===== config.mk =====
export PLATFORM = ihp-sg13g2
export DESIGN_NAME = parity_100b_flat
export DESIGN_NICKNAME = d
export VERILOG_FILES = /design/src/rtl/parity_100b_pkg.sv /design/src/rtl/parity_100b_if.sv /design/src/rtl/parity_100b_xor_tree.sv /design/src/rtl/parity_100b.sv /design/src/flat_wrapper.sv
export SDC_FILE = /design/constraint.sdc
export NUM_CORES = 1
export LEC_CHECK = 0
export BUFFER_PORTS_ARGS = -buffer_cell sg13g2_buf_2
export CAP_MARGIN = 20
export CORE_MARGIN = 25
export CORE_UTILIZATION = 32
export DETAILED_ROUTE_END_ITERATION = 8
export MAX_ROUTING_LAYER = Metal4
export PLACE_DENSITY = 0.76
export SLEW_MARGIN = 20
export SYNTH_ARGS = -nofsm -noshare
export SYNTH_HDL_FRONTEND = slang
export SYNTH_SLANG_ARGS = --single-unit

===== constraint.sdc =====
create_clock -name vclk -period 4.65
set_clock_uncertainty 0.05 [all_clocks]
set_input_delay 1.1625 -clock vclk [all_inputs]
set_output_delay 1.1625 -clock vclk [all_outputs]
set_load 0.01 [all_outputs]

===== src/rtl/parity_100b_pkg.sv =====
// ---------------------------------------------------------------------------
// parity_100b_pkg
// Shared constants for the parity leaf block of the codes/ECC datapath.
//   PARITY_WIDTH : data width, in bits, of the standard parity word.
// ---------------------------------------------------------------------------
package parity_100b_pkg;

  localparam int PARITY_WIDTH = 100;

endpackage : parity_100b_pkg


===== src/rtl/parity_100b_if.sv =====
// ---------------------------------------------------------------------------
// parity_100b_if
// Bundles the data word and the parity bit it produces.
//   in_ : WIDTH-bit data word, driven by the producer (master)
//   out : parity bit (XOR of all in_ bits), driven by the parity block (slave)
// ---------------------------------------------------------------------------
interface parity_100b_if
  import parity_100b_pkg::*;
#(
  parameter int WIDTH = PARITY_WIDTH
);

  logic [WIDTH-1:0] in_;
  logic             out;

  modport master (output in_, input out);
  modport slave  (input in_, output out);

endinterface : parity_100b_if


===== src/rtl/parity_100b_xor_tree.sv =====
// ---------------------------------------------------------------------------
// parity_xor_tree
// Balanced XOR reduction of a WIDTH-bit word.
//   i_data : WIDTH-bit input word
//   o_par  : XOR of all bits of i_data
//
// The tree is laid out as a heap: node n combines nodes 2n and 2n+1, the
// input bits occupy leaves WIDTH..2*WIDTH-1 and node 1 is the root. Each
// level therefore halves the number of live values; when a level holds an
// odd count, the unpaired value is carried up one level and pairs with a
// node there. The deepest leaf sits ceil(log2(WIDTH)) XOR levels below the
// root, which is 7 for a 100-bit word.
// ---------------------------------------------------------------------------
module parity_xor_tree
  import parity_100b_pkg::*;
#(
  parameter int WIDTH = PARITY_WIDTH
) (
  input  logic [WIDTH-1:0] i_data,
  output logic             o_par
);

  // Index 0 is never used, so the array starts at 1 to keep the heap math plain.
  logic w_node [1:2*WIDTH-1];

  genvar g_leaf;
  generate
    for (g_leaf = 0; g_leaf < WIDTH; g_leaf++) begin : g_leaves
      assign w_node[WIDTH+g_leaf] = i_data[g_leaf];
    end
  endgenerate

  genvar g_int;
  generate
    for (g_int = 1; g_int < WIDTH; g_int++) begin : g_internal
      assign w_node[g_int] = w_node[2*g_int] ^ w_node[2*g_int+1];
    end
  endgenerate

  // For WIDTH == 1 the root is the single leaf and no XOR is built.
  assign o_par = w_node[1];

endmodule : parity_xor_tree


===== src/rtl/parity_100b.sv =====
// ---------------------------------------------------------------------------
// parity_100b
// Combinational parity generator: bus.out is 1 when bus.in_ holds an odd
// number of ones. Zero-cycle latency; no state.
//   clk   : clock (present for the standard block interface, unused)
//   reset : synchronous active-high reset (no effect on the output)
//   bus   : parity_100b_if.slave -- in_ (data word), out (parity bit)
// ---------------------------------------------------------------------------
module parity_100b
  import parity_100b_pkg::*;
#(
  parameter int WIDTH = PARITY_WIDTH
) (
  input  logic           clk,
  input  logic           reset,
  parity_100b_if.slave   bus
);

  logic w_par;

  parity_xor_tree #(
    .WIDTH (WIDTH)
  ) u_tree (
    .i_data (bus.in_),
    .o_par  (w_par)
  );

  assign bus.out = w_par;

  // clk and reset exist only for interface uniformity; gathering them into a
  // signal named *unused* marks them as intentionally unconsumed.
  logic w_unused_ctl;
  assign w_unused_ctl = clk ^ reset;

endmodule : parity_100b


===== src/flat_wrapper.sv =====
// flat-port wrapper written by rule: the top's interface ports become plain ports
module parity_100b_flat import parity_100b_pkg::*;
#(
  parameter int WIDTH = PARITY_WIDTH
)
  (clk, reset, bus_in_, bus_out);
  parity_100b_if #(.WIDTH(WIDTH)) bus_i ();
  input  logic clk;
  input  logic reset;
  input wire logic [$bits(bus_i.in_)-1:0] bus_in_;
  output wire logic [$bits(bus_i.out)-1:0] bus_out;
  assign bus_i.in_ = bus_in_;
  assign bus_out = bus_i.out;
  parity_100b #(.WIDTH(WIDTH)) u_core (.clk(clk), .reset(reset), .bus(bus_i));
endmodule

=== After elaboration in Yosys (flattened, before gate mapping) ===
Cells that the tools add are included.

* Bitwise operators: 99

{| class="wikitable"
|+ Operators by type and width
! operator !! count
|-
| $xor A1 B1 Y1 || 99
|}

* Flip-flop bits (word level): 0
* Input port bits: 102
* Output and inout bits: 1
* Word-level logic and storage cells: 99

=== Longest topological paths before layout ===
Gate-level depths: netlist of the first run.

* Word-level depth: 7
* Depth in mapped cells: 7
* Gate-level depth less buffers: 7

=== Worst setup path before layout of the first run ===
Ideal clock, no wire load.

* Path kind: in2out
* Start point: input port bus_in_[46]
* End point: output port bus_out
* Arrival: 1.946 ns
* Data required time: 3.438 ns
* Path slack: 1.492 ns
* Stages on the path: 7
* Buffers on the path: 0
* Cell sequence: xor2_1 > xnor2_1 > xnor2_1 > xnor2_1 > xnor2_1 > xnor2_1 > xnor2_1

* Longest elaborated chain between the ends: 7

{| class="wikitable"
|+ Ends and longest elaborated chain
! what !! line !! source
|-
| start, declared || flat_wrapper.sv:10 || <nowiki>input wire logic [$bits(bus_i.in_)-1:0] bus_in_;</nowiki>
|-
| $xor A1 B1 Y1 (7 in series) || parity_100b_xor_tree.sv:36 || <nowiki>assign w_node[g_int] = w_node[2*g_int] ^ w_node[2*g_int+1];</nowiki>
|-
| end, declared || flat_wrapper.sv:11 || <nowiki>output wire logic [$bits(bus_i.out)-1:0] bus_out;</nowiki>
|}

Every way passes these cells.

=== Worst setup path in the final report of the first run ===
Ends and elaborated chain as after synthesis.

==> results.json, run 1 <==
{
  "status": "complete, no violations",
  "syn_area_um2": 1440,
  "dieArea_um2": 13700,
  "ys_types": 2,
  "fp-row-count": 17,
  "comb_power_share_pct": 100.0,
  "synth_warnings": 0,
  "top_power_group": "combinational cells",
  "taps": 0,
  "antenna_found_initial": 0,
  "grt_pass1_vias": 1004,
  "hp-class": "in -> out",
  "slew_headroom_pct": 95.9,
  "fp.dieH_um": 117,
  "synth_cells": 99,
  "grt_max_degree": 2,
  "layout_commonest_cell": "buf_2",
  "antenna_cells": 0,
  "end_kind": "output port",
  "worstSetupPathType": "in -> out",
  "cp.arrival_ns": 2.13,
  "seq_cell_count": 0,
  "p_int_uw": 134,
  "grt.total_usage_pct": 6.73,
  "cts_resized": 0,
  "avgSynthCellArea_um2": 14.5,
  "initial_utilization_pct": 33.8,
  "p_seq_uw": 0,
  "busiest_layer": "Metal2",
  "grt_util_metal2_pct": 14.1,
  "route.detailed.drc": 0,
  "port_buffers": 101,
  "final.setup.tns_ns": 0,
  "nClkBuffers": 0,
  "nNetsFinal": 304,
  "grt_pass1_wl_um": 7370,
  "p_sw_uw": 94.9,
  "dieWidth_um": 117,
  "irDropWorstVdd_mv": 0.277,
  "place_hpwl_um": 4840,
  "startpoint_type": "input port",
  "ios": 103,
  "cap_violations": 0,
  "worstPathRequired_ns": 3.44,
  "drt_pass1_iterations": 2,
  "via_per_inst": 3.90,
  "swShare_pct": 41.5,
  "cts_setup_buffers": 0,
  "post_drt_wl_per_cell_um": 24.6,
  "vias": 780,
  "synth_seq_area_share_pct": 0,
  "fin_util_pct": 55.3,
  "core_area_um2": 4260,
  "nFillCells": 280,
  "path_max_fanout": 1,
  "area_delta_synth_final_pct": 63.8,
  "rsz0062_at_grt": "no",
  "ant_nets": 0,
  "gp_congestion": 0.721,
  "first_iter_violations": 22,
  "finalHoldViolCount": 0,
  "drv_fanout": 0,
  "grt_overflow_total": 0,
  "setup_violations": 0,
  "p_per_area_nw_per_um2": 97.2,
  "period_share_pct": 71.9,
  "drive_gt1_share_pct": 50.5,
  "use_metal3_pct": 6.24,
  "seq_area_um2": 0,
  "tightest_slew_ns": 0.103,
  "drt_wl_total_um": 4920,
  "max_clock_freq_ghz": 0.299,
  "syn_nets": 201,
  "hold_buffers": 0,
  "leakage_uw": 0.130,
  "period_needed_ns": 3.34,
  "use_metal4_pct": 0,
  "p_comb_uw": 229,
  "layout_common_cells": "buf_2, xnor2_1, xor2_1",
  "finalMaxSlewViolations": 0,
  "seq_power_share_pct": 0
}
## logic make-up after synthesis
logic type / Yosys count / synth area share [%]
XOR/XNOR: 99 / 100
## final timing paths
kind	from	end	cells past startpoint
worst max-delay path	bus_in_[46]	bus_out	9
worst min-delay path	bus_in_[86]	bus_out	7
## critical path: stages
cell,delay (ns)
buf_2,0.06
xor2_1,0.11
xnor2_1,0.11
xnor2_1,0.12
xnor2_1,0.12
xnor2_1,0.12
xnor2_1,0.12
xnor2_1,0.11
buf_2,0.10
## metal layers
layer,vias up,wire [um],share of wire [%]
Metal1,499,-,-
Metal2,281,3330,68
Metal3,0,1590,32
Metal4,0,0,0
Metal5,-,0,0
## synth_stat cells
cell     instances  share of area (%)
xnor2_1         88                 89
xor2_1          11                 11
## area by class of cell
cell class / instances / area (um2) / share of cell area, %
multi-input cells: 99 / 1440 / 61.1
repair buffers: 101 / 916 / 38.9
## through the flow
stage / total power [uW] / area, um2 / std cells / hold WS, ns / worst slack [ns]
3_3_place_gp: 233 / 2350 / 200 / 2.79 / 1.29
3_5_place_dp: 236 / 2350 / 200 / 2.79 / 1.28
4_1_cts: 237 / 2350 / 200 / 2.80 / 1.27
5_1_grt: 259 / 2350 / 200 / 2.85 / 1.15
6_report: 229 / 2350 / 200 / 2.78 / 1.31
2_1_floorplan: 156 / 1440 / 99 / 2.63 / 1.49
## power by group through the flow
| stage | registers, uW | clock network [uW] | logic, uW |
|---|---|---|---|
| 2_1_floorplan | 0 | 0 | 156 |
| 3_3_place_gp | 0 | 0 | 233 |
| 3_5_place_dp | 0 | 0 | 236 |
| 4_1_cts | 0 | 0 | 237 |
| 5_1_grt | 0 | 0 | 259 |
Note: power is estimated with default switching activity, not from simulation.
==> inputs of run 2 (changes only) <==
--- a/config.mk
+++ b/config.mk
@@ -11,7 +11,7 @@
 export CORE_UTILIZATION = 32
 export DETAILED_ROUTE_END_ITERATION = 8
 export MAX_ROUTING_LAYER = Metal4
-export PLACE_DENSITY = 0.76
+export PLACE_DENSITY = 0.79
 export SLEW_MARGIN = 20
 export SYNTH_ARGS = -nofsm -noshare
 export SYNTH_HDL_FRONTEND = slang
==> constraint.sdc (replaced) <==
create_clock -name vclk -period 2.9
set_clock_uncertainty 0.05 [all_clocks]
set_input_delay 0.725 -clock vclk [all_inputs]
set_output_delay 0.725 -clock vclk [all_outputs]
set_load 0.01 [all_outputs]
==> run 2 against run 1 <==
Against the previous run:
- wire length down 1.2%
- global-route usage down 0.13 points
- cell area unchanged
- largest cell class unchanged
- sequential share of layout area unchanged
- total power up 60%
- utilization unchanged
- first-iteration DRC count up 18%
- largest power group unchanged
- final cell count unchanged
==> results.json, run 2 (synthesized netlist as in run 1, its figures left out) <==
{
  "initial_utilization_pct": 33.8,
  "via_per_inst": 3.87,
  "post_drt_wl_per_cell_um": 24.3,
  "grt_overflow_total": 0,
  "antenna_cells": 0,
  "worstPathRequired_ns": 2.12,
  "irDropWorstVdd_mv": 1.28,
  "seq_cell_count": 0,
  "setup_violations": 0,
  "cts_resized": 0,
  "port_buffers": 101,
  "drive_gt1_share_pct": 50.5,
  "grt_max_degree": 2,
  "crit_top_cell": "xnor2_1",
  "taps": 0,
  "layout_commonest_cell": "buf_2",
  "path_max_fanout": 1,
  "nClkBuffers": 0,
  "max_clock_freq_ghz": 0.406,
  "fp.dieH_um": 117,
  "total_power_uw": 365,
  "p_int_uw": 214,
  "seq_area_um2": 0,
  "period_share_pct": 85.0,
  "drt_wl_total_um": 4860,
  "cap_violations": 0,
  "area_delta_synth_final_pct": 63.8,
  "ios": 103,
  "postLayoutCellArea_um2": 2350,
  "cp.arrival_ns": 1.69,
  "place_area_um2": 2350,
  "core_area_um2": 4260,
  "cts_setup_buffers": 0,
  "period_needed_ns": 2.47,
  "wl_metal2_um": 3290,
  "hold_buffers": 0,
  "nFillCells": 259,
  "path_cells": "buf_2 -> xor2_1 -> xnor2_1 -> xnor2_1 -> xnor2_1 -> xnor2_1 -> xnor2_1 -> xnor2_1 -> buf_2",
  "startpoint_type": "input port",
  "worstSetupPathType": "in -> out",
  "drt_pass1_iterations": 2,
  "wl_metal3_um": 1580,
  "grt.total_usage_pct": 6.60,
  "place_hpwl_um": 4790,
  "nNetsFinal": 304,
  "p_per_area_nw_per_um2": 155,
  "vias": 774,
  "gp_congestion": 0.738,
  "status": "complete, no violations",
  "p_seq_uw": 0,
  "top_power_group": "combinational cells",
  "fin_hold_ws_ns": 1.90,
  "leakage_uw": 0.135,
  "antenna_found_initial": 0,
  "rsz0062_at_grt": "no",
  "slew_headroom_pct": 96.0,
  "max_stage_delay_ns": 0.12,
  "cp_slowest_cell": "xnor2_1",
  "swShare_pct": 41.3,
  "grt_pass1_vias": 954,
  "layout_common_cells": "buf_2, xnor2_1, xor2_1",
  "ant_nets": 0,
  "comb_power_share_pct": 100.0,
  "hp-class": "in -> out",
  "finalMaxSlewViolations": 0,
  "seq_power_share_pct": 0,
  "end_kind": "output port",
  "finalHoldViolCount": 0,
  "dieWidth_um": 117,
  "first_iter_violations": 26,
  "final.setup.tns_ns": 0,
  "p_sw_uw": 151,
  "fp-row-count": 17,
  "drv_fanout": 0,
  "tightest_slew_ns": 0.0997,
  "route.detailed.drc": 0,
  "wl_metal4_um": 0,
  "p_comb_uw": 365,
  "grt_pass1_wl_um": 7110,
  "dieArea_um2": 13700
}
==> run 2: metal layers <==
layer	up-vias	share of wire [%]	global-route usage [%]
Metal5	-	0	-
Metal4	0	0	0
Metal3	0	32	5.93
Metal2	275	68	14.1
Metal1	499	-	-
==> run 2: through the flow <==
step                instances  utilization, %  setup slack [ns]
finish                    200            55.3             0.434
detailed placement        200            55.3             0.405
floorplan                  99               -             0.617
global route              200            55.3             0.229
CTS                       200            55.3             0.400
global placement          200            55.3             0.410
==> run 2: path summary, 6_finish.rpt <==
check | start | end | slack [ns] | cells past startpoint
worst max-delay path | bus_in_[94] | bus_out | 0.43 | 9
worst min-delay path | bus_in_[86] | bus_out | 1.90 | 7
==> run 2: cell type report <==
cell class / instances / area, um2 / share of cell area [%]
multi-input cells: 99 / 1440 / 61.1
repair buffers: 101 / 916 / 38.9
==> run 2: worst max-delay path, delay by kind of cell <==
family	cells	cell delay, ns
buffers and inverters	2	0.16
XOR/XNOR	7	0.82
==> run 2: power by group through the flow <==
stage,registers (uW),clock network [uW],logic [uW]
global route,0,0,422
CTS,0,0,378
global placement,0,0,375
floorplan,0,0,250
detailed placement,0,0,376
